Note: the PDK is modified. The flow below ran on ASAP7 with modified .lib files, in which the cells' delays, pin capacitances and power were randomly rescaled. The results are therefore not those of the original ASAP7. The other PDK files (.lef, .gds, wire RC) are unchanged.

<file path="config.mk">
export PLATFORM = asap7
export DESIGN_NAME = ctrl_rr_arbiter
export DESIGN_NICKNAME = d
export VERILOG_FILES = /design/src/rtl/ctrl_pkg.sv /design/src/rtl/ctrl_rr_arbiter_rr_pick.sv /design/src/rtl/ctrl_rr_arbiter.sv
export SDC_FILE = /design/constraint.sdc
export NUM_CORES = 1
export LEC_CHECK = 0
export BC_NLDM_LIB_FILES = /design/modified/asap7sc7p5t_AO_RVT_FF_nldm_211120.lib /design/modified/asap7sc7p5t_INVBUF_RVT_FF_nldm_220122.lib /design/modified/asap7sc7p5t_OA_RVT_FF_nldm_211120.lib /design/modified/asap7sc7p5t_SIMPLE_RVT_FF_nldm_211120.lib /design/modified/asap7sc7p5t_SEQ_RVT_FF_nldm_220123.lib
export BUFFER_PORTS_ARGS = -buffer_cell BUFx4_ASAP7_75t_R
export CORE_MARGIN = 3
export CORE_UTILIZATION = 30
export CORNER = BC
export CTS_CLUSTER_DIAMETER = 50
export DETAILED_ROUTE_END_ITERATION = 8
export PLACE_DENSITY = 0.58
export SLEW_MARGIN = 20
export SYNTH_ARGS = -nofsm -noshare
export SYNTH_HDL_FRONTEND = slang
export SYNTH_SLANG_ARGS = --single-unit
</file>
<file path="constraint.sdc">
# times in ps, capacitances in fF
create_clock -name CLK -period 725 [get_ports CLK]
set_input_delay 108.75 -clock CLK [delete_from_list [all_inputs] [get_ports CLK]]
set_output_delay 108.75 -clock CLK [all_outputs]
set_load 2 [all_outputs]
</file>
<file path="src/rtl/ctrl_pkg.sv">
// Shared definitions for the control-bus round-robin arbiter (optional ARB_WATCHDOG_EN).
package ctrl_pkg;

    typedef enum logic [1:0] {
        ST_IDLE    = 2'd0,
        ST_GRANT   = 2'd1,
        ST_OWN     = 2'd2,
        ST_RELEASE = 2'd3
    } state_t;

    localparam int N_REQ_DEF = 8;
    localparam int OWNER_W   = $clog2(N_REQ_DEF);

endpackage

</file>
<file path="src/rtl/ctrl_rr_arbiter_rr_pick.sv">
// Rotating-priority encoder: first set request at or above ptr, wrapping.
module rr_pick
    import ctrl_pkg::*;
#(
    parameter int N  = N_REQ_DEF,
    parameter int OW = OWNER_W
) (
    input  logic [N-1:0]  req,
    input  logic [OW-1:0] ptr,
    output logic [OW-1:0] idx,
    output logic          valid
);

    int j;

    always_comb begin
        idx   = '0;
        valid = 1'b0;
        j     = 0;
        for (int i = 0; i < N; i++) begin
            j = int'(ptr) + i;
            if (j >= N) j = j - N;
            if (!valid && req[j]) begin
                valid = 1'b1;
                idx   = OW'(j);
            end
        end
    end

endmodule

</file>
<file path="src/rtl/ctrl_rr_arbiter.sv">
// Round-robin bus-owner arbiter; define ARB_WATCHDOG_EN to enable the start/hold watchdog.
module ctrl_rr_arbiter
    import ctrl_pkg::*;
#(
    parameter int N_REQ         = N_REQ_DEF,
    parameter int START_TIMEOUT = 16,
    parameter int MAX_HOLD      = 1024
) (
    input  logic                     CLK,
    input  logic                     RESET,
    input  logic [N_REQ-1:0]         REQUEST,
    input  logic [N_REQ-1:0]         BUSY,
    output logic [N_REQ-1:0]         EN,
    output logic [$clog2(N_REQ)-1:0] OWNER,
    output logic                     ACTIVE,
    output logic                     TIMEOUT
);

    localparam int OW = $clog2(N_REQ);

    generate
        if (N_REQ < 2 || N_REQ > 16 || START_TIMEOUT < 1 || MAX_HOLD < 1) begin : g_bad_param
            $error("ctrl_rr_arbiter: parameter out of range");
        end
    endgenerate

    state_t        state;
    logic [OW-1:0] ptr;
    logic [OW-1:0] pick_idx;
    logic          pick_vld;
    logic [OW-1:0] ptr_next;
    logic          rel;

    rr_pick #(.N(N_REQ), .OW(OW)) u_pick (
        .req   (REQUEST),
        .ptr   (ptr),
        .idx   (pick_idx),
        .valid (pick_vld)
    );

    assign ptr_next = (OWNER == OW'(N_REQ - 1)) ? '0 : OWNER + 1'b1;

`ifdef ARB_WATCHDOG_EN
    localparam int CW = $clog2(MAX_HOLD + 1);
    logic [CW-1:0] cnt;
    logic          wd;
    logic          timeout_q;
    assign TIMEOUT = timeout_q;
`else
    assign TIMEOUT = 1'b0;
`endif

    // BUSY rising in GRANT wins over a simultaneous request withdrawal.
    always_comb begin
        rel = 1'b0;
`ifdef ARB_WATCHDOG_EN
        wd  = 1'b0;
`endif
        case (state)
            ST_GRANT: if (!BUSY[OWNER]) begin
                if (!REQUEST[OWNER]) rel = 1'b1;
`ifdef ARB_WATCHDOG_EN
                else if (cnt == CW'(START_TIMEOUT - 1)) begin rel = 1'b1; wd = 1'b1; end
`endif
            end
            ST_OWN: begin
                if (!BUSY[OWNER]) rel = 1'b1;
`ifdef ARB_WATCHDOG_EN
                else if (cnt == CW'(MAX_HOLD - 1)) begin rel = 1'b1; wd = 1'b1; end
`endif
            end
            default: ;
        endcase
    end

    always_ff @(posedge CLK) begin
        if (RESET) begin
            state  <= ST_IDLE;
            ptr    <= '0;
            OWNER  <= '0;
            EN     <= '0;
            ACTIVE <= 1'b0;
`ifdef ARB_WATCHDOG_EN
            cnt       <= '0;
            timeout_q <= 1'b0;
`endif
        end else begin
`ifdef ARB_WATCHDOG_EN
            timeout_q <= 1'b0;
`endif
            case (state)
                ST_IDLE: if (pick_vld) begin
                    state  <= ST_GRANT;
                    OWNER  <= pick_idx;
                    EN     <= N_REQ'(1) << pick_idx;
                    ACTIVE <= 1'b1;
`ifdef ARB_WATCHDOG_EN
                    cnt    <= '0;
`endif
                end
                ST_GRANT, ST_OWN: begin
                    if (rel) begin
                        // Pointer rotates past the owner whatever the release cause.
                        state  <= ST_RELEASE;
                        EN     <= '0;
                        ACTIVE <= 1'b0;
                        OWNER  <= '0;
                        ptr    <= ptr_next;
`ifdef ARB_WATCHDOG_EN
                        timeout_q <= wd;
`endif
                    end else if (state == ST_GRANT && BUSY[OWNER]) begin
                        state <= ST_OWN;
`ifdef ARB_WATCHDOG_EN
                        cnt   <= '0;
`endif
                    end
`ifdef ARB_WATCHDOG_EN
                    else if (cnt != '1) begin
                        cnt <= cnt + 1'b1;
                    end
`endif
                end
                default: state <= ST_IDLE;
            endcase
        end
    end

endmodule
</file>
<file path="asap7_excerpts/config.mk">
# Some lines of asap7/config.mk
# A value set with ?= is a default, which the design's own settings replace.
export DONT_USE_CELLS          = *x1p*_ASAP7* *xp*_ASAP7*
export DONT_USE_CELLS          += SDF* ICG*
export IO_PLACER_H             ?= M4
export IO_PLACER_V             ?= M5
export MIN_ROUTING_LAYER       ?= M2
export MIN_CLK_ROUTING_LAYER   ?= M4
export MAX_ROUTING_LAYER       ?= M7
</file>
<file path="asap7_excerpts/tech.lef">
# Some lines of asap7/lef/asap7_tech_1x_201209.lef
LAYER M1
  TYPE ROUTING ;
  DIRECTION VERTICAL ;
  PITCH 0.036 ;
  WIDTH 0.018 ;
END M1
LAYER M2
  TYPE ROUTING ;
  DIRECTION HORIZONTAL ;
  WIDTH 0.018 ;
  PITCH 0.045 0.036 ;
END M2
LAYER M3
  TYPE ROUTING ;
  DIRECTION VERTICAL ;
  PITCH 0.036 ;
  WIDTH 0.018 ;
END M3
LAYER M4
  TYPE ROUTING ;
  DIRECTION HORIZONTAL ;
  PITCH 0.048 ;
  WIDTH 0.024 ;
END M4
LAYER M5
  TYPE ROUTING ;
  DIRECTION VERTICAL ;
  PITCH 0.048 ;
  WIDTH 0.024 ;
END M5
LAYER M6
  TYPE ROUTING ;
  DIRECTION HORIZONTAL ;
  PITCH 0.064 ;
  WIDTH 0.032 ;
END M6
LAYER M7
  TYPE ROUTING ;
  DIRECTION VERTICAL ;
  PITCH 0.064 ;
  WIDTH 0.032 ;
  TYPE ROUTING ;
  DIRECTION VERTICAL ;
END M7
# Some lines of asap7/lef/asap7sc7p5t_28_R_1x_220121a.lef
SITE asap7sc7p5t
  CLASS CORE ;
  SIZE 0.054 BY 0.270 ;
END asap7sc7p5t
</file>
<file path="asap7_excerpts/setRC.tcl">
# Some lines of asap7/setRC.tcl
# kohm/um and fF/um, for estimates until the routed wires are extracted.
set_layer_rc -layer M2 -resistance 4.62311E-02 -capacitance 1.84542E-01
set_layer_rc -layer M3 -resistance 3.63251E-02 -capacitance 1.53955E-01
set_layer_rc -layer M4 -resistance 2.03083E-02 -capacitance 1.89434E-01
set_layer_rc -layer M5 -resistance 1.93005E-02 -capacitance 1.71593E-01
set_layer_rc -layer M6 -resistance 1.18619E-02 -capacitance 1.76146E-01
set_layer_rc -layer M7 -resistance 1.25311E-02 -capacitance 1.47030E-01
set_wire_rc -signal -resistance 3.23151E-02 -capacitance 1.73323E-01
set_wire_rc -clock -resistance 5.13971E-02 -capacitance 1.44549E-01
</file>
<file path="asap7_excerpts/modified/cells.lib">
/* modified .lib: these are not the original PDK's values */
/* Excerpt of the modified library that the flow read. It holds, for a selection of cell families,
   the type with the most total area after synthesis of the first run. Some cells of the worst setup
   path after synthesis of the first run are included. Some of that path's arcs have their delay
   table, with only the index points near the path's slews and loads. The other tables are samples,
   cut to their first index points. All files have the units and conditions of the first. Everything
   else is left out. */
/* /design/modified/asap7sc7p5t_AO_RVT_FF_nldm_211120.lib (modified) */
library (asap7sc7p5t_AO_RVT_FF_nldm_211120) {
  delay_model : table_lookup;
  capacitive_load_unit (1,ff);
  leakage_power_unit : "1pW";
  time_unit : "1ps";
  voltage_unit : "1V";
  nom_voltage : 0.77;
  lu_table_template (delay_template_7x7_x1) {
    variable_1 : input_net_transition;
    variable_2 : total_output_net_capacitance;
  }
  cell (AO211x2_ASAP7_75t_R) {
    area : 0.23328;
    leakage_power () {
      value : 122.241;
    }
    pin (Y) {
      direction : output;
      function : "(A1 * A2) + (B) + (C)";
      max_capacitance : 92.16;
    }
    pin (A1) {
      direction : input;
      capacitance : 0.789242;
    }
    pin (A2) {
      direction : input;
      capacitance : 0.74788;
    }
    pin (B) {
      direction : input;
      capacitance : 0.713989;
    }
    pin (C) {
      direction : input;
      capacitance : 0.745811;
    }
  }
  cell (AOI211x1_ASAP7_75t_R) {
    area : 0.17496;
    pin (Y) {
      direction : output;
      function : "(!A1 * !B * !C) + (!A2 * !B * !C)";
      max_capacitance : 46.08;
      timing () {
        related_pin : "A2";
        timing_sense : negative_unate;
        timing_type : combinational;
        cell_rise (delay_template_7x7_x1) {
          index_1 ("5, 10, 20");
          index_2 ("0.72, 1.44");
          values ( \
            "9.91737, 12.8836", \
            "10.9097, 13.9063", \
            "12.3067, 15.6017" \
          );
        }
      }
    }
    pin (A1) {
      direction : input;
      capacitance : 0.723458;
    }
    pin (A2) {
      direction : input;
      capacitance : 0.78763;
    }
    pin (B) {
      direction : input;
      capacitance : 0.770308;
    }
    pin (C) {
      direction : input;
      capacitance : 0.837147;
    }
  }
}
/* /design/modified/asap7sc7p5t_INVBUF_RVT_FF_nldm_220122.lib (modified) */
library (asap7sc7p5t_INVBUF_RVT_FF_nldm_211120) {
  lu_table_template (delay_template_7x7_x1) {
    variable_1 : input_net_transition;
    variable_2 : total_output_net_capacitance;
  }
  cell (BUFx2_ASAP7_75t_R) {
    area : 0.0729;
    leakage_power () {
      value : 92.1973;
    }
    pin (Y) {
      direction : output;
      function : "A";
      max_capacitance : 92.16;
    }
    pin (A) {
      direction : input;
      capacitance : 0.478945;
    }
  }
  cell (BUFx3_ASAP7_75t_R) {
    area : 0.08748;
    pin (Y) {
      direction : output;
      function : "A";
      max_capacitance : 92.16;
      timing () {
        related_pin : "A";
        timing_sense : positive_unate;
        timing_type : combinational;
        cell_fall (delay_template_7x7_x1) {
          index_1 ("10, 20, 40");
          index_2 ("2.88, 5.76");
          values ( \
            "16.1708, 19.0159", \
            "19.4054, 22.2558", \
            "24.3532, 27.33" \
          );
        }
      }
    }
    pin (A) {
      direction : input;
      capacitance : 0.575616;
    }
  }
  cell (INVx1_ASAP7_75t_R) {
    area : 0.04374;
    leakage_power () {
      value : 44.6842;
    }
    pin (Y) {
      direction : output;
      function : "!A";
      max_capacitance : 46.08;
      timing () {
        related_pin : "A";
        timing_sense : negative_unate;
        timing_type : combinational;
        cell_fall (delay_template_7x7_x1) {
          index_1 ("5, 10, 20");
          index_2 ("1.44, 2.88");
          values ( \
            "9.69576, 14.7886", \
            "12.0638, 17.2819", \
            "15.4435, 21.8255" \
          );
        }
      }
    }
    pin (A) {
      direction : input;
      capacitance : 0.55381;
    }
  }
}
/* /design/modified/asap7sc7p5t_OA_RVT_FF_nldm_211120.lib (modified) */
library (asap7sc7p5t_OA_RVT_FF_nldm_211120) {
  lu_table_template (delay_template_7x7_x1) {
    variable_1 : input_net_transition;
    variable_2 : total_output_net_capacitance;
  }
  power_lut_template (power_template_7x7_x1) {
    variable_1 : input_transition_time;
    variable_2 : total_output_net_capacitance;
  }
  cell (OA211x2_ASAP7_75t_R) {
    area : 0.11664;
    leakage_power () {
      value : 158.213;
    }
    pin (Y) {
      direction : output;
      function : "(A1 * B * C) + (A2 * B * C)";
      max_capacitance : 92.16;
      timing () {
        related_pin : "A2";
        timing_sense : positive_unate;
        timing_type : combinational;
        cell_fall (delay_template_7x7_x1) {
          index_1 ("5, 10, 20");
          index_2 ("1.44, 2.88");
          values ( \
            "25.8238, 29.0686", \
            "27.3267, 30.5586", \
            "30.8754, 34.1076" \
          );
        }
      }
      internal_power () {
        related_pin : "C";
        when : "(!A1 * A2 * B)";
        rise_power (power_template_7x7_x1) {
          index_1 ("5, 10, 20");
          index_2 ("1.44, 2.88, 5.76");
          values ( \
            "0.239452, 0.245712, 0.255347", \
            "0.237232, 0.24328, 0.252997", \
            "0.234476, 0.239585, 0.242565" \
          );
        }
      }
    }
    pin (A1) {
      direction : input;
      capacitance : 0.465403;
    }
    pin (A2) {
      direction : input;
      capacitance : 0.49056;
    }
    pin (B) {
      direction : input;
      capacitance : 0.375835;
    }
    pin (C) {
      direction : input;
      capacitance : 0.384644;
    }
  }
}
/* /design/modified/asap7sc7p5t_SIMPLE_RVT_FF_nldm_211120.lib (modified) */
library (asap7sc7p5t_SIMPLE_RVT_FF_nldm_250407) {
  lu_table_template (delay_template_7x7) {
    variable_1 : input_net_transition;
    variable_2 : total_output_net_capacitance;
  }
  power_lut_template (power_template_7x7) {
    variable_1 : input_transition_time;
    variable_2 : total_output_net_capacitance;
  }
  cell (AND2x2_ASAP7_75t_R) {
    area : 0.08748;
    pin (Y) {
      direction : output;
      function : "(A * B)";
      max_capacitance : 92.16;
      timing () {
        related_pin : "B";
        timing_sense : positive_unate;
        timing_type : combinational;
        cell_rise (delay_template_7x7) {
          index_1 ("10, 20");
          index_2 ("1.44, 2.88, 5.76");
          values ( \
            "16.9678, 19.6184, 24.2098", \
            "19.7944, 22.4436, 27.0567" \
          );
        }
      }
    }
    pin (A) {
      direction : input;
      capacitance : 0.446766;
    }
    pin (B) {
      direction : input;
      capacitance : 0.455839;
    }
  }
  cell (AND3x1_ASAP7_75t_R) {
    area : 0.08748;
    cell_leakage_power : 52.8755;
    leakage_power () {
      value : 52.8755;
    }
    pin (Y) {
      direction : output;
      function : "(A * B * C)";
      max_capacitance : 46.08;
    }
    pin (A) {
      direction : input;
      capacitance : 0.516124;
    }
    pin (B) {
      direction : input;
      capacitance : 0.483833;
    }
    pin (C) {
      direction : input;
      capacitance : 0.509879;
    }
  }
  cell (AND5x1_ASAP7_75t_R) {
    area : 0.11664;
    pin (Y) {
      direction : output;
      function : "(A * B * C * D * E)";
      max_capacitance : 368.64;
      timing () {
        related_pin : "E";
        timing_sense : positive_unate;
        timing_type : combinational;
        cell_rise (delay_template_7x7) {
          index_1 ("10, 20, 40");
          index_2 ("5.76, 11.52");
          values ( \
            "46.531, 63.3973", \
            "47.6039, 64.4693", \
            "49.1935, 66.1165" \
          );
        }
      }
    }
    pin (A) {
      direction : input;
      capacitance : 0.446967;
    }
    pin (B) {
      direction : input;
      capacitance : 0.411621;
    }
    pin (C) {
      direction : input;
      capacitance : 0.410505;
    }
    pin (D) {
      direction : input;
      capacitance : 0.41025;
    }
    pin (E) {
      direction : input;
      capacitance : 0.44272;
    }
  }
  cell (NAND2x1_ASAP7_75t_R) {
    area : 0.08748;
    cell_leakage_power : 107.344;
    leakage_power () {
      value : 107.344;
    }
    pin (Y) {
      direction : output;
      function : "(!A) + (!B)";
      max_capacitance : 46.08;
      timing () {
        related_pin : "A";
        timing_sense : negative_unate;
        timing_type : combinational;
        cell_rise (delay_template_7x7) {
          index_1 ("5, 10, 20");
          index_2 ("0.72, 1.44, 2.88");
          values ( \
            "6.97945, 8.78148, 12.2844", \
            "8.45458, 10.2674, 13.7941", \
            "11.0649, 13.2218, 16.8876" \
          );
        }
      }
      internal_power () {
        related_pin : "B";
        rise_power (power_template_7x7) {
          index_1 ("5, 10");
          index_2 ("0.72, 1.44");
          values ( \
            "0.292661, 0.319973", \
            "0.266924, 0.29062" \
          );
        }
      }
    }
    pin (A) {
      direction : input;
      capacitance : 1.12214;
    }
    pin (B) {
      direction : input;
      capacitance : 1.12377;
    }
  }
  cell (NOR3x1_ASAP7_75t_R) {
    area : 0.16038;
    cell_leakage_power : 57.2143;
    leakage_power () {
      value : 57.2143;
    }
    pin (Y) {
      direction : output;
      function : "(!A * !B * !C)";
      max_capacitance : 46.08;
      timing () {
        related_pin : "A";
        timing_sense : negative_unate;
        timing_type : combinational;
        cell_rise (delay_template_7x7) {
          index_1 ("5, 10, 20");
          index_2 ("0.72, 1.44");
          values ( \
            "8.97227, 11.7328", \
            "10.7945, 13.592", \
            "13.0968, 16.7793" \
          );
        }
      }
    }
    pin (A) {
      direction : input;
      capacitance : 1.01901;
    }
    pin (B) {
      direction : input;
      capacitance : 0.991508;
    }
    pin (C) {
      direction : input;
      capacitance : 0.963612;
    }
  }
  cell (OR3x1_ASAP7_75t_R) {
    area : 0.08748;
    cell_leakage_power : 77.9032;
    leakage_power () {
      value : 77.9032;
    }
    pin (Y) {
      direction : output;
      function : "(A) + (B) + (C)";
      max_capacitance : 46.08;
    }
    pin (A) {
      direction : input;
      capacitance : 0.516419;
    }
    pin (B) {
      direction : input;
      capacitance : 0.484418;
    }
    pin (C) {
      direction : input;
      capacitance : 0.510552;
    }
  }
  cell (OR3x2_ASAP7_75t_R) {
    area : 0.10206;
    pin (Y) {
      direction : output;
      function : "(A) + (B) + (C)";
      max_capacitance : 92.16;
      timing () {
        related_pin : "A";
        timing_sense : positive_unate;
        timing_type : combinational;
        cell_fall (delay_template_7x7) {
          index_1 ("10, 20");
          index_2 ("1.44, 2.88, 5.76");
          values ( \
            "32.1013, 36.0027, 42.34", \
            "35.9211, 39.8142, 46.1413" \
          );
        }
      }
    }
    pin (A) {
      direction : input;
      capacitance : 0.517111;
    }
    pin (B) {
      direction : input;
      capacitance : 0.484376;
    }
    pin (C) {
      direction : input;
      capacitance : 0.508292;
    }
  }
  cell (TIELOx1_ASAP7_75t_R) {
    area : 0.04374;
    cell_leakage_power : 2.00571;
    leakage_power () {
      value : 2.00571;
    }
    pin (L) {
      direction : output;
      function : "0";
    }
  }
  cell (XNOR2x2_ASAP7_75t_R) {
    area : 0.16038;
    cell_leakage_power : 228.46;
    leakage_power () {
      value : 228.46;
    }
    pin (Y) {
      direction : output;
      function : "(A * B) + (!A * !B)";
      max_capacitance : 92.16;
      timing () {
        related_pin : "A";
        timing_sense : non_unate;
        timing_type : combinational;
        cell_rise (delay_template_7x7) {
          index_1 ("5, 10, 20");
          index_2 ("1.44, 2.88, 5.76");
          values ( \
            "27.3706, 30.3636, 35.737", \
            "28.8957, 31.8958, 37.2639", \
            "31.565, 34.5613, 39.9432" \
          );
        }
      }
    }
    pin (A) {
      direction : input;
      capacitance : 0.822502;
    }
    pin (B) {
      direction : input;
      capacitance : 0.770898;
    }
  }
}
/* /design/modified/asap7sc7p5t_SEQ_RVT_FF_nldm_220123.lib (modified) */
library (asap7sc7p5t_SEQ_RVT_FF_nldm_220123) {
  lu_table_template (delay_template_7x7) {
    variable_1 : input_net_transition;
    variable_2 : total_output_net_capacitance;
  }
  power_lut_template (passive_power_template_7x1) {
    variable_1 : input_transition_time;
  }
  cell (DFFHQNx1_ASAP7_75t_R) {
    area : 0.2916;
    leakage_power () {
      value : 215.498;
    }
    pin (QN) {
      direction : output;
      function : "IQN";
      max_capacitance : 46.08;
      timing () {
        related_pin : "CLK";
        timing_sense : non_unate;
        timing_type : rising_edge;
        cell_rise (delay_template_7x7) {
          index_1 ("5, 10, 20");
          index_2 ("0.72, 1.44");
          values ( \
            "38.8181, 42.6491", \
            "40.627, 44.4122", \
            "43.5755, 47.4087" \
          );
        }
      }
    }
    pin (CLK) {
      direction : input;
      capacitance : 0.407168;
      internal_power () {
        when : "(!D * !QN)";
        fall_power (passive_power_template_7x1) {
          index_1 ("5, 10, 20");
          values ( \
            "0.540154, 0.535794, 0.531913" \
          );
        }
      }
    }
    pin (D) {
      direction : input;
      capacitance : 0.484653;
    }
    ff (IQN,IQNN) {
      clocked_on : "CLK";
      next_state : "!D";
    }
  }
}
</file>
The following results are with the modified .lib, not the original.
---- Use of the excerpt's cells after synthesis of the first run ----
cells by type
  cell                           number  area of all instances (um^2)
  DFFHQNx1                       17      4.957
  OA211x2                        23      2.683
  NAND2x1                        23      2.012
  AND3x1                         21      1.837
  AND2x2                         15      1.312
  INVx1                          27      1.181
  AO211x2                        5       1.166
  XNOR2x2                        6       0.962
  AOI211x1                       5       0.875
  OR3x1                          10      0.875
  OR3x2                          6       0.612
  BUFx2                          8       0.583
  AND5x1                         4       0.467
  BUFx3                          5       0.437
  NOR3x1                         2       0.321
  TIELOx1                        1       0.044
  types not in the excerpt (25)  70      8.077
  all cells                      248     28.402

---- Slew, load and delay along the worst setup path after synthesis of the first run ----
No wires, ideal clock.
start of the path
  path type ............................... input to register
  input arrival ........................... 108.8 ps
arcs
  cell      arc      edge in and out  input slew (ps)  fanout  load capacitance (fF)  cell delay (ps)
  INVx1     A -> Y   rise -> fall     0.0              3       1.47                   7.4
  OA211x2   A2 -> Y  fall -> fall     11.8             2       1.03                   27.1
  OR3x2     A -> Y   fall -> fall     12.1             1       0.58                   30.6
  BUFx3     A -> Y   fall -> fall     10.5             6       4.52                   18.0
  AND4x1    A -> Y   fall -> fall     11.4             1       1.10                   14.2
  BUFx6f    A -> Y   fall -> fall     8.7              9       4.44                   14.5
  AO22x1    A1 -> Y  fall -> fall     7.5              1       0.79                   20.0
  AOI211x1  A2 -> Y  fall -> rise     8.9              2       1.30                   13.1
  AND5x1    E -> Y   rise -> rise     20.0             3       1.47                   35.1
  AND2x2    B -> Y   rise -> rise     18.2             2       0.82                   18.1
  AO32x1    A3 -> Y  rise -> rise     7.3              1       0.58                   17.8
  BUFx3     A -> Y   rise -> rise     9.9              1       0.48                   12.6
end of the path
  arrival ................................. 337.2 ps
  required time ........................... 707.9 ps
  slack ................................... 370.7 ps

The following results are with the modified .lib, not the original.
==> impl_metrics.env, run 1 <==
export IMPL_maxCapViolCount=0
export IMPL_placed_cells_incl_taps=328
export IMPL_synth_distinct_cells=41
export IMPL_clk_pin_slew_worst_paths_ps=21
export IMPL_postCtsResizedCells=0
export IMPL_path_cells="INVx2, AOI211x1, OR3x2, OA211x2, OA21x2, OR4x1, NAND2x1, AND3x1, OA21x2"
export IMPL_synth_async_reset_ratio_pct=0
export IMPL_outcome="finished, final reports clean"
export IMPL_unrepaired_setup_endpoints_after_global_routing="false"
export IMPL_first_global_vias=1920
export IMPL_finalNetCount=281
export IMPL_place_hpwl_um=524
export IMPL_dominant_combinational_cell_family_by_area_after_synthesis="simple AND/OR/NAND/NOR gates"
export IMPL_fin_crit_share_pct=55.3
export IMPL_grt_remaining_overflow=0
export IMPL_fin_cells=332
export IMPL_htree_levels=1
export IMPL_vias=2155
export IMPL_post_synth_fa_ha_maj_area_fraction_pct=0
export IMPL_design_power_total_mw=0.430
export IMPL_hp_class="reg -> reg"
export IMPL_cp_max_fo=24
export IMPL_timing_slew_headroom_pct=55.0
export IMPL_final_routed_wirelength_um=631
export IMPL_pwr_density_cell_mw_per_mm2=13500
export IMPL_synth_seq_cells=17
export IMPL_hold_viol=0
export IMPL_setup_violations_final=0
export IMPL_fin_skew_ps=2.11
export IMPL_ant_nets=0
export IMPL_number_of_iterations_in_the_first_detailed_routing_pass=3
export IMPL_dr_first_iter_drc_count=104
export IMPL_synth_sequential_area_ratio_pct=17.5
export IMPL_synth_simple_gate_area_share_pct=35.0
export IMPL_post_route_worst_setup_slack_ps=324
export IMPL_synthToLayoutAreaGrowth_pct=11.7
export IMPL_worst_ep_arrival_time_ps=426
export IMPL_height_of_the_chip_um=15.7
export IMPL_cts_root_to_sink_buffers=2
export IMPL_post_cts_setup_buffers=0
export IMPL_yosys_area_share_xor_xnor_pct=5.08
export IMPL_synth_yosys_warnings=1
export IMPL_placement_stage_worst_setup_slack_ps=326
export IMPL_crit_slowest_cell="DFFHQNx1_ASAP7_75t_R"
export IMPL_globalplace_congestion=0.552
export IMPL_synth_compound_area_share_pct=30.4
export IMPL_cts_hold_buffers_added=0
export IMPL_synth_ff_type="DFFHQNx1_ASAP7_75t_R"
export IMPL_worstSetupStartpointType="register"
export IMPL_grt_start_max_net_pins=25
export IMPL_fp_dieArea_um2=247
export IMPL_layout_drive_gt1_share_pct=48.1
export IMPL_grt_first_pass_wirelength_um=983
export IMPL_syn_area_um2=28.4
export IMPL_highest_achievable_clock_rate_ghz=2.49
export IMPL_avgSynthCellArea_um2=0.115
export IMPL_die_width_um=15.7
export IMPL_grtUsageTotal_pct=3.03
export IMPL_critical_path_max_stage_delay_ps=99
export IMPL_design_core_area_um2=91.3
export IMPL_timing_setup_critical_path_class="reg -> reg"
export IMPL_layout_cells_most_common_list="29 x BUFx4_ASAP7_75t_R, 27 x INVx1_ASAP7_75t_R, 23 x NAND2x1_ASAP7_75t_R, 23 x OA211x2_ASAP7_75t_R, 21 x AND3x1_ASAP7_75t_R"
export IMPL_cp_data_required_time_ps=750
export IMPL_setup_tns_final_ps=0
export IMPL_power_static_leakage_nw=25.1
export IMPL_antenna_cells=0
export IMPL_total_clock_buffers_created_by_cts=3
export IMPL_minimum_period_implied_by_the_final_worst_setup_slack_ps=401
export IMPL_critical_path_top_cell_by_count="OA21x2_ASAP7_75t_R"
export IMPL_timing_critical_path_to_type="register"
export IMPL_route_detailed_vias_per_inst=6.49
export IMPL_synthesized_instance_count=248
export IMPL_numPortBuffers=29
export IMPL_worst_slew_pin_slew_ps=144
export IMPL_routed_wl_per_cell_um=1.90
export IMPL_initial_utilization_pct=31.1
export IMPL_num_io_pins=31
export IMPL_most_common_library_cell_in_the_layout_ignoring_fill_and_taps="BUFx4_ASAP7_75t_R"
export IMPL_worst_hold_slack_ps=51.4
export IMPL_final_max_slew_viol_count=0
export IMPL_library_cell_used_as_clock_root_buffer="BUFx2_ASAP7_75t_R"
export IMPL_placementRows=35
export IMPL_clock_latency_late_sink_ps=33
export IMPL_clock_sinks=17
export IMPL_vdd_drop_max_v=0.00259
export IMPL_syn_nets=266
export IMPL_cts_tree="done"
export IMPL_remaining_drc_errors=0
## worst paths after layout
kind / startpoint / to / slack, ps / depth (start not counted)
worst max-delay path: ptr[1] / EN[2] / 324 / 9
worst max register to register: ptr[1] / EN[2] / 324 / 9
worst min register to register: EN[1] / EN[1] / 51 / 2
worst min-delay path: EN[1] / EN[1] / 51 / 2
## critical path, delay by kind of cell (launching register included)
kind | cells | cell delay [ps]
AND/OR/NAND/NOR | 4 | 124
AO/OA/AOI/OAI | 4 | 100
flip-flops | 1 | 99
buffers and inverters | 1 | 67
## sequential cells by signal, indices dropped and copies added (netlist names)
| register | cells |
|---|---|
| ACTIVE | 1 |
| EN | 8 |
| OWNER | 3 |
| state | 2 |
| ptr | 3 |
## power by group
part / leakage [nW] / internal (mW) / switching [mW] / total, mW
registers: 3.96 / 0.0417 / 0.0211 / 0.0629
clock network: 0.184 / 0.00603 / 0.00993 / 0.0160
logic: 20.9 / 0.182 / 0.169 / 0.351
## kinds of logic (layout without fill, tap and decap cells)
family / after synthesis / count (layout)
compound gates: 68 / 68
buf+inv: 50 / 64
flops: 17 / 17
other cells: 1 / 1
xor+xnor: 9 / 9
simple gates: 103 / 103
## cell type report
| type | count | area (um2) |
|---|---|---|
| Fill cell | 460 | 59.6 |
| Sequential cell | 17 | 4.96 |
| Tap cell | 70 | 2.04 |
| Multi-Input combinational cell | 180 | 20.0 |
| Tie cell | 1 | 0.0437 |
| Timing Repair Buffer | 29 | 2.96 |
| Inverter | 31 | 1.41 |
| Clock buffer | 4 | 0.292 |
## stage by stage
stage          cell area [um2]  utilization (%)
2_1_floorplan             28.4                -
5_1_grt                   31.7             34.7
3_3_place_gp              31.4             34.4
4_1_cts                   31.7             34.7
3_5_place_dp              31.4             34.4
6_report                  31.7             34.7
## synthesized netlist by cell type (2+ instances only)
cell                   n  share of area, %
AO32x1_ASAP7_75t_R     2              0.82
XOR2x2_ASAP7_75t_R     3               1.7
XNOR2x2_ASAP7_75t_R    6               3.4
AND4x1_ASAP7_75t_R     2              0.72
AO21x1_ASAP7_75t_R     9               2.8
AND2x2_ASAP7_75t_R    15               4.6
AOI211x1_ASAP7_75t_R   5               3.1
OA21x2_ASAP7_75t_R    14               5.0
NOR2x1_ASAP7_75t_R     3              0.92
OR3x2_ASAP7_75t_R      6               2.2
OA211x2_ASAP7_75t_R   23               9.4
OR2x2_ASAP7_75t_R      5               1.5
NOR3x1_ASAP7_75t_R     2               1.1
AO211x2_ASAP7_75t_R    5               4.1
OR3x1_ASAP7_75t_R     10               3.1
DFFHQNx1_ASAP7_75t_R  17                17
NAND2x1_ASAP7_75t_R   23               7.1
BUFx6f_ASAP7_75t_R     4               2.1
AOI21x1_ASAP7_75t_R    2              0.82
NAND3x1_ASAP7_75t_R    3               1.7
INVx1_ASAP7_75t_R     27               4.2
OAI21x1_ASAP7_75t_R    2              0.82
AND3x1_ASAP7_75t_R    21               6.5
AND5x1_ASAP7_75t_R     4               1.6
BUFx3_ASAP7_75t_R      5               1.5
AND4x2_ASAP7_75t_R     5               2.1
BUFx2_ASAP7_75t_R      8               2.1
INVx2_ASAP7_75t_R      4              0.82
## routing by layer
layer	wire [um]	vias to the layer above	track usage, %
M1	-	902	-
M2	257	1142	6.94
M3	268	98	5.11
M4	86	13	2.20
M5	18	0	0.611
M6	0	0	0
M7	0	-	0
No activity file was read; power rests on OpenSTA's default activity.
==> run 2: changes to the inputs <==
--- a/config.mk
+++ b/config.mk
@@ -12,7 +12,7 @@
 export CORNER = BC
 export CTS_CLUSTER_DIAMETER = 50
 export DETAILED_ROUTE_END_ITERATION = 8
-export PLACE_DENSITY = 0.58
+export PLACE_DENSITY = 0.6
 export SLEW_MARGIN = 20
 export SYNTH_ARGS = -nofsm -noshare
 export SYNTH_HDL_FRONTEND = slang
==> constraint.sdc (replaced) <==
# times in ps, capacitances in fF
create_clock -name CLK -period 360 [get_ports CLK]
set_input_delay 54 -clock CLK [delete_from_list [all_inputs] [get_ports CLK]]
set_output_delay 54 -clock CLK [all_outputs]
set_load 2 [all_outputs]
The following results are with the modified .lib, not the original.
==> run 2 against run 1 <==
Effect of this change:
- via count rose by 3.7%
- global-route usage barely moved
- hold slack got worse by 20 ps
- critical path type unchanged
- largest power group unchanged
==> impl_metrics.env, run 2 (synthesis results as in run 1) <==
export IMPL_outcome="finished, final reports clean"
export IMPL_cp_data_required_time_ps=386
export IMPL_path_cells="BUFx6f, INVx2, AOI211x1, OR3x2, OA211x2, OA21x2, OR4x1, NAND2x1, AND3x1, OA21x2"
export IMPL_numPortBuffers=29
export IMPL_timing_slew_headroom_pct=64.7
export IMPL_ant_nets=0
export IMPL_clock_latency_late_sink_ps=33
export IMPL_final_max_slew_viol_count=0
export IMPL_setup_violations_final=0
export IMPL_grtUsageTotal_pct=2.98
export IMPL_die_width_um=15.7
export IMPL_power_static_leakage_nw=25.9
export IMPL_top_regs="EN (8), OWNER (3), ptr (3)"
export IMPL_unrepaired_setup_endpoints_after_global_routing="false"
export IMPL_vias=2234
export IMPL_highest_achievable_clock_rate_ghz=3.01
export IMPL_clk_pin_slew_worst_paths_ps=21
export IMPL_initial_utilization_pct=31.1
export IMPL_maxCapViolCount=0
export IMPL_routed_wl_m3_um=296
export IMPL_vdd_drop_max_v=0.00493
export IMPL_route_detailed_vias_per_inst=6.65
export IMPL_detail_route_wirelength_m2_um=245
export IMPL_hold_viol=0
export IMPL_total_clock_buffers_created_by_cts=3
export IMPL_fp_dieArea_um2=247
export IMPL_fin_crit_share_pct=92.4
export IMPL_design_core_area_um2=91.3
export IMPL_cts_root_to_sink_buffers=2
export IMPL_fin_util_pct=35.3
export IMPL_setup_tns_final_ps=0
export IMPL_regArea_um2=4.96
export IMPL_worst_ep_arrival_time_ps=358
export IMPL_finalNetCount=285
export IMPL_worst_path_stages=10
export IMPL_largest_register_ffs=8
export IMPL_timing_setup_critical_path_class="reg -> reg"
export IMPL_layout_cells_most_common_list="29 x BUFx4_ASAP7_75t_R, 27 x INVx1_ASAP7_75t_R, 23 x NAND2x1_ASAP7_75t_R, 23 x OA211x2_ASAP7_75t_R, 21 x AND3x1_ASAP7_75t_R"
export IMPL_cp_num_buf_inv=2
export IMPL_cts_tree="done"
export IMPL_layout_drive_gt1_share_pct=48.9
export IMPL_cp_top_family="simple AND/OR/NAND/NOR gates"
export IMPL_timing_hold_worst_path_depth=2
export IMPL_cts_hold_buffers_added=0
export IMPL_post_cts_setup_buffers=0
export IMPL_num_io_pins=31
export IMPL_grt_start_max_net_pins=21
export IMPL_routed_wl_per_cell_um=1.87
export IMPL_globalplace_congestion=0.549
export IMPL_crit_slowest_cell="DFFHQNx1_ASAP7_75t_R"
export IMPL_final_routed_wirelength_um=628
export IMPL_height_of_the_chip_um=15.7
export IMPL_wl_m4_um=74
export IMPL_dr_first_iter_drc_count=63
export IMPL_htree_levels=1
export IMPL_number_of_iterations_in_the_first_detailed_routing_pass=4
export IMPL_clock_sinks=17
export IMPL_hp_class="in -> reg"
export IMPL_worst_slew_pin_slew_ps=113
export IMPL_antenna_cells=0
export IMPL_placementRows=35
export IMPL_critical_path_top_cell_by_count="OA21x2_ASAP7_75t_R"
export IMPL_top_register="EN"
export IMPL_first_global_vias=1942
export IMPL_grt_first_pass_wirelength_um=972
export IMPL_minimum_period_implied_by_the_final_worst_setup_slack_ps=333
export IMPL_postCtsResizedCells=0
export IMPL_most_common_library_cell_in_the_layout_ignoring_fill_and_taps="BUFx4_ASAP7_75t_R"
export IMPL_library_cell_used_as_clock_root_buffer="BUFx2_ASAP7_75t_R"
export IMPL_critical_path_max_stage_delay_ps=48
export IMPL_cp_max_fo=20
export IMPL_fin_skew_ps=2.06
export IMPL_pwr_density_cell_mw_per_mm2=27300
export IMPL_worstSetupStartpointType="register"
export IMPL_r2r_worst_path_cells=10
export IMPL_timing_critical_path_to_type="register"
export IMPL_place_hpwl_um=530
export IMPL_grt_remaining_overflow=0
export IMPL_remaining_drc_errors=0
export IMPL_multi_input_logic_area_um2=20.0
export IMPL_nFillCells=451
export IMPL_synthToLayoutAreaGrowth_pct=13.7
-- run 2: cell types whose count changed in the layout (fill, tap and decap cells not counted) --
| cell | change |
|---|---|
| BUFx2_ASAP7_75t_R | -1 |
| BUFx3_ASAP7_75t_R | +3 |
| BUFx6f_ASAP7_75t_R | +1 |
| BUFx12_ASAP7_75t_R | +1 |
-- run 2: worst paths after layout --
| path | startpoint | to | slack (ps) |
|---|---|---|---|
| worst max-delay path | ptr[1] | EN[4] | 27 |
| worst max register to register | ptr[1] | EN[4] | 27 |
| worst min register to register | EN[0] | EN[0] | 52 |
| worst min-delay path | RESET | ACTIVE | 31 |
-- run 2: where the power goes --
group	switching [mW]	total, mW	internal, mW
Sequential	0.0195	0.103	0.0839
Clock	0.0198	0.0444	0.0245
Combinational	0.361	0.733	0.371
-- run 2: layout make-up --
type                       instances  share of cell area (%)
tap                               70                    6.32
sequential                        17                    15.4
timing repair buffer              33                    10.4
clock buffer                       4                    1.40
tie                                1                   0.136
inverter                          31                    4.38
multi-input combinational        180                    62.0
-- run 2: routing by layer --
metal,global-route usage (%),share of wire (%),vias up
M6,0,0,0
M5,0.177,1.8,0
M7,0,0,-
M4,1.85,12,18
M1,-,-,910
M2,6.57,39,1196
M3,5.83,47,110
-- run 2: metrics by stage --
step           area (um2)  cells  setup slack, ps  hold WS, ps  total power [mW]
6_report             32.3    336             27.2         31.1             0.880
5_1_grt              32.3    336             13.9         29.9             0.924
4_1_cts              32.3    336             28.8         30.8             0.884
3_5_place_dp         31.8    332             24.9         51.6             0.839
3_3_place_gp         31.8    332             25.0         51.3             0.838
2_1_floorplan        28.4    248             38.3         50.6             0.800
==> run 3: changes to the inputs <==
--- a/config.mk
+++ b/config.mk
@@ -5,6 +5,7 @@
 export SDC_FILE = /design/constraint.sdc
 export NUM_CORES = 1
 export LEC_CHECK = 0
+export ABC_AREA = 1
 export BC_NLDM_LIB_FILES = /design/modified/asap7sc7p5t_AO_RVT_FF_nldm_211120.lib /design/modified/asap7sc7p5t_INVBUF_RVT_FF_nldm_220122.lib /design/modified/asap7sc7p5t_OA_RVT_FF_nldm_211120.lib /design/modified/asap7sc7p5t_SIMPLE_RVT_FF_nldm_211120.lib /design/modified/asap7sc7p5t_SEQ_RVT_FF_nldm_220123.lib
 export BUFFER_PORTS_ARGS = -buffer_cell BUFx4_ASAP7_75t_R
 export CORE_MARGIN = 3
@@ -12,6 +13,7 @@
 export CORNER = BC
 export CTS_CLUSTER_DIAMETER = 50
 export DETAILED_ROUTE_END_ITERATION = 8
+export HOLD_SLACK_MARGIN = 12.0
 export PLACE_DENSITY = 0.6
 export SLEW_MARGIN = 20
 export SYNTH_ARGS = -nofsm -noshare
The following results are with the modified .lib, not the original.
==> run 3 against run 2 <==
Effect of this change:
- non-clock buffer count grew 4
- synthesized area grew 6.2%
- clock skew shrank 0.46 ps
- sequential share of layout area shrank 1.2 points
- maximum frequency shrank 2.8%
- cell count grew 9.8%
- critical path type unchanged
- largest cell class unchanged
- highest routed layer unchanged
==> impl_metrics.env, run 3 <==
export IMPL_outcome="finished, final reports clean"
export IMPL_final_routed_wirelength_um=590
export IMPL_num_io_pins=31
export IMPL_fin_cells=369
export IMPL_maxCapViolCount=0
export IMPL_synth_async_reset_ratio_pct=0
export IMPL_grtUsageTotal_pct=2.80
export IMPL_unrepaired_setup_endpoints_after_global_routing="false"
export IMPL_height_of_the_chip_um=16.0
export IMPL_numPortBuffers=29
export IMPL_reg_to_reg_critical_path_endpoint="EN[1]"
export IMPL_hp_class="in -> reg"
export IMPL_antenna_cells=0
export IMPL_avgSynthCellArea_um2=0.112
export IMPL_final_max_slew_viol_count=0
export IMPL_initial_utilization_pct=31.1
export IMPL_remaining_drc_errors=0
export IMPL_fin_crit_share_pct=95.1
export IMPL_fp_dieArea_um2=257
export IMPL_cts_root_to_sink_buffers=2
export IMPL_worst_hold_slack_ps=34.3
export IMPL_timing_slew_headroom_pct=82.5
export IMPL_layout_drive_gt1_share_pct=33.7
export IMPL_finalNetCount=316
export IMPL_synth_yosys_warnings=1
export IMPL_vias=2057
export IMPL_route_detailed_vias_per_inst=5.57
export IMPL_post_synth_top_count_cell="NAND2x1_ASAP7_75t_R"
export IMPL_worst_slew_pin_slew_ps=56.1
export IMPL_most_common_library_cell_in_the_layout_ignoring_fill_and_taps="NAND2x1_ASAP7_75t_R"
export IMPL_r2r_worst_path_cells=14
export IMPL_setup_violations_final=0
export IMPL_worstSetupStartpointType="register"
export IMPL_routed_wl_per_cell_um=1.60
export IMPL_cp_max_fo=12
export IMPL_nFillCells=498
export IMPL_largest_register_ffs=8
export IMPL_setup_reg_to_reg_worst_slack_ps=18
export IMPL_number_of_iterations_in_the_first_detailed_routing_pass=3
export IMPL_total_clock_buffers_created_by_cts=3
export IMPL_htree_levels=1
export IMPL_synth_sequential_area_ratio_pct=16.4
export IMPL_highest_achievable_clock_rate_ghz=2.92
export IMPL_synth_top_cell_by_area="NAND2x1_ASAP7_75t_R"
export IMPL_cts_tree="done"
export IMPL_timing_setup_critical_path_class="reg -> reg"
export IMPL_library_cell_used_as_clock_root_buffer="BUFx2_ASAP7_75t_R"
export IMPL_minimum_period_implied_by_the_final_worst_setup_slack_ps=342
export IMPL_globalplace_congestion=0.525
export IMPL_synthToLayoutAreaGrowth_pct=16.2
export IMPL_placementRows=36
export IMPL_endpoint="EN[1]"
export IMPL_synth_seq_cells=17
export IMPL_top_register="EN"
export IMPL_clock_sinks=17
export IMPL_first_global_vias=2025
export IMPL_hold_viol=0
export IMPL_ant_nets=0
export IMPL_fin_skew_ps=1.59
export IMPL_regArea_um2=4.97
export IMPL_grt_first_pass_wirelength_um=975
export IMPL_syn_area_um2=30.2
export IMPL_die_width_um=16.0
export IMPL_syn_nets=287
export IMPL_clk_pin_slew_worst_paths_ps=20
export IMPL_worst_ep_arrival_time_ps=375
export IMPL_synthesized_instance_count=269
export IMPL_synth_distinct_cells=30
export IMPL_timing_critical_path_to_type="register"
export IMPL_multi_input_logic_area_um2=22.2
export IMPL_cp_data_required_time_ps=392
export IMPL_placed_cells_incl_taps=363
export IMPL_synthTopCellsByCount="70 x NAND2x1_ASAP7_75t_R, 27 x AOI21x1_ASAP7_75t_R, 26 x INVx1_ASAP7_75t_R"
export IMPL_top_regs="EN (8), OWNER (3), ptr (3)"
export IMPL_clock_latency_late_sink_ps=32
export IMPL_layout_cells_most_common_list="70 x NAND2x1_ASAP7_75t_R, 29 x BUFx4_ASAP7_75t_R, 27 x AOI21x1_ASAP7_75t_R, 26 x INVx1_ASAP7_75t_R"
export IMPL_grt_remaining_overflow=0
export IMPL_synth_top_cell_area_share_pct=20.3
export IMPL_place_hpwl_um=530
export IMPL_reg2reg_from="ptr[0]"
export IMPL_synth_ff_type="DFFHQNx1_ASAP7_75t_R"
export IMPL_fin_util_pct=36.1
export IMPL_design_core_area_um2=97.1
export IMPL_worst_setup_path_startpoint="ptr[0]"
export IMPL_grt_start_max_net_pins=13
export IMPL_yosys_top_cells_area="NAND2x1_ASAP7_75t_R 20%, DFFHQNx1_ASAP7_75t_R 16%, AOI21x1_ASAP7_75t_R 10%"
export IMPL_setup_tns_final_ps=0
export IMPL_dr_first_iter_drc_count=48
[run 3: worst min-delay path by stage]
stage / slack, ps / startpoint / cells past startpoint / end
2_1_floorplan: 62 / EN[2] / 3 / EN[2]
3_3_place_gp: 55 / EN[7] / 3 / EN[7]
3_5_place_dp: 55 / EN[4] / 3 / EN[4]
4_1_cts: 34 / RESET / 2 / EN[5]
5_1_grt: 33 / RESET / 2 / EN[3]
6_report: 34 / RESET / 2 / EN[7]
[run 3: cells by family after synthesis]
group	share of synthesized area [%]
other	0.145
and+or+nand+nor	43.4
buffers and inverters	9.67
DFF	16.4
AOI/OAI and AO/OA	26.1
xor gates and xnor gates	4.26
[run 3: final cells by class]
type                       count  area share (%)
sequential                    17            14.2
timing repair buffer          37            10.6
clock buffer                   4           0.832
tie                            1           0.125
multi-input combinational    204            63.4
tap                           72            5.99
inverter                      34            4.83
[run 3: critical path: stages (launching register included)]
cell	delay [ps]
DFFHQNx2_ASAP7_75t_R	64
BUFx3_ASAP7_75t_R	33
NAND2x1_ASAP7_75t_R	16
XOR2x2_ASAP7_75t_R	30
AO21x1_ASAP7_75t_R	23
NAND2x1_ASAP7_75t_R	12
INVx1_ASAP7_75t_R	24
NAND3x2_ASAP7_75t_R	22
NOR3x2_ASAP7_75t_R	30
NAND2x2_ASAP7_75t_R	15
NAND2x2_ASAP7_75t_R	13
NAND2x2_ASAP7_75t_R	15
INVx5_ASAP7_75t_R	20
NAND2x1_ASAP7_75t_R	12
AOI21x1_ASAP7_75t_R	8
[run 3: what timing repair did]
action / in CTS / in global routing
hold buffers: 0 / 0
endpoints found under the hold margin: 0 / 0
endpoints found under the setup margin: 0 / 11
resized for setup: 0 / 1
setup buffers: 0 / 2
[run 3: per-stage QoR]
step           instance area, um2  setup slack (ps)
2_1_floorplan                30.2              42.9
3_3_place_gp                 34.6              9.48
3_5_place_dp                 34.6              3.34
4_1_cts                      34.9              9.73
5_1_grt                      35.1              1.51
6_report                     35.1              17.5
[run 3: per-layer routing]
layer | GRT usage (%) | vias up | wire length [um]
M5 | 0.548 | 0 | 10
M6 | 0 | 0 | 0
M7 | 0 | - | 0
M1 | - | 913 | -
M2 | 5.92 | 1062 | 235
M3 | 5.30 | 73 | 270
M4 | 1.83 | 9 | 73
Power of run 3 is left out: the tool's default activity adds up to more than one toggle a clock period on the data nets, which glitch-free logic cannot reach.
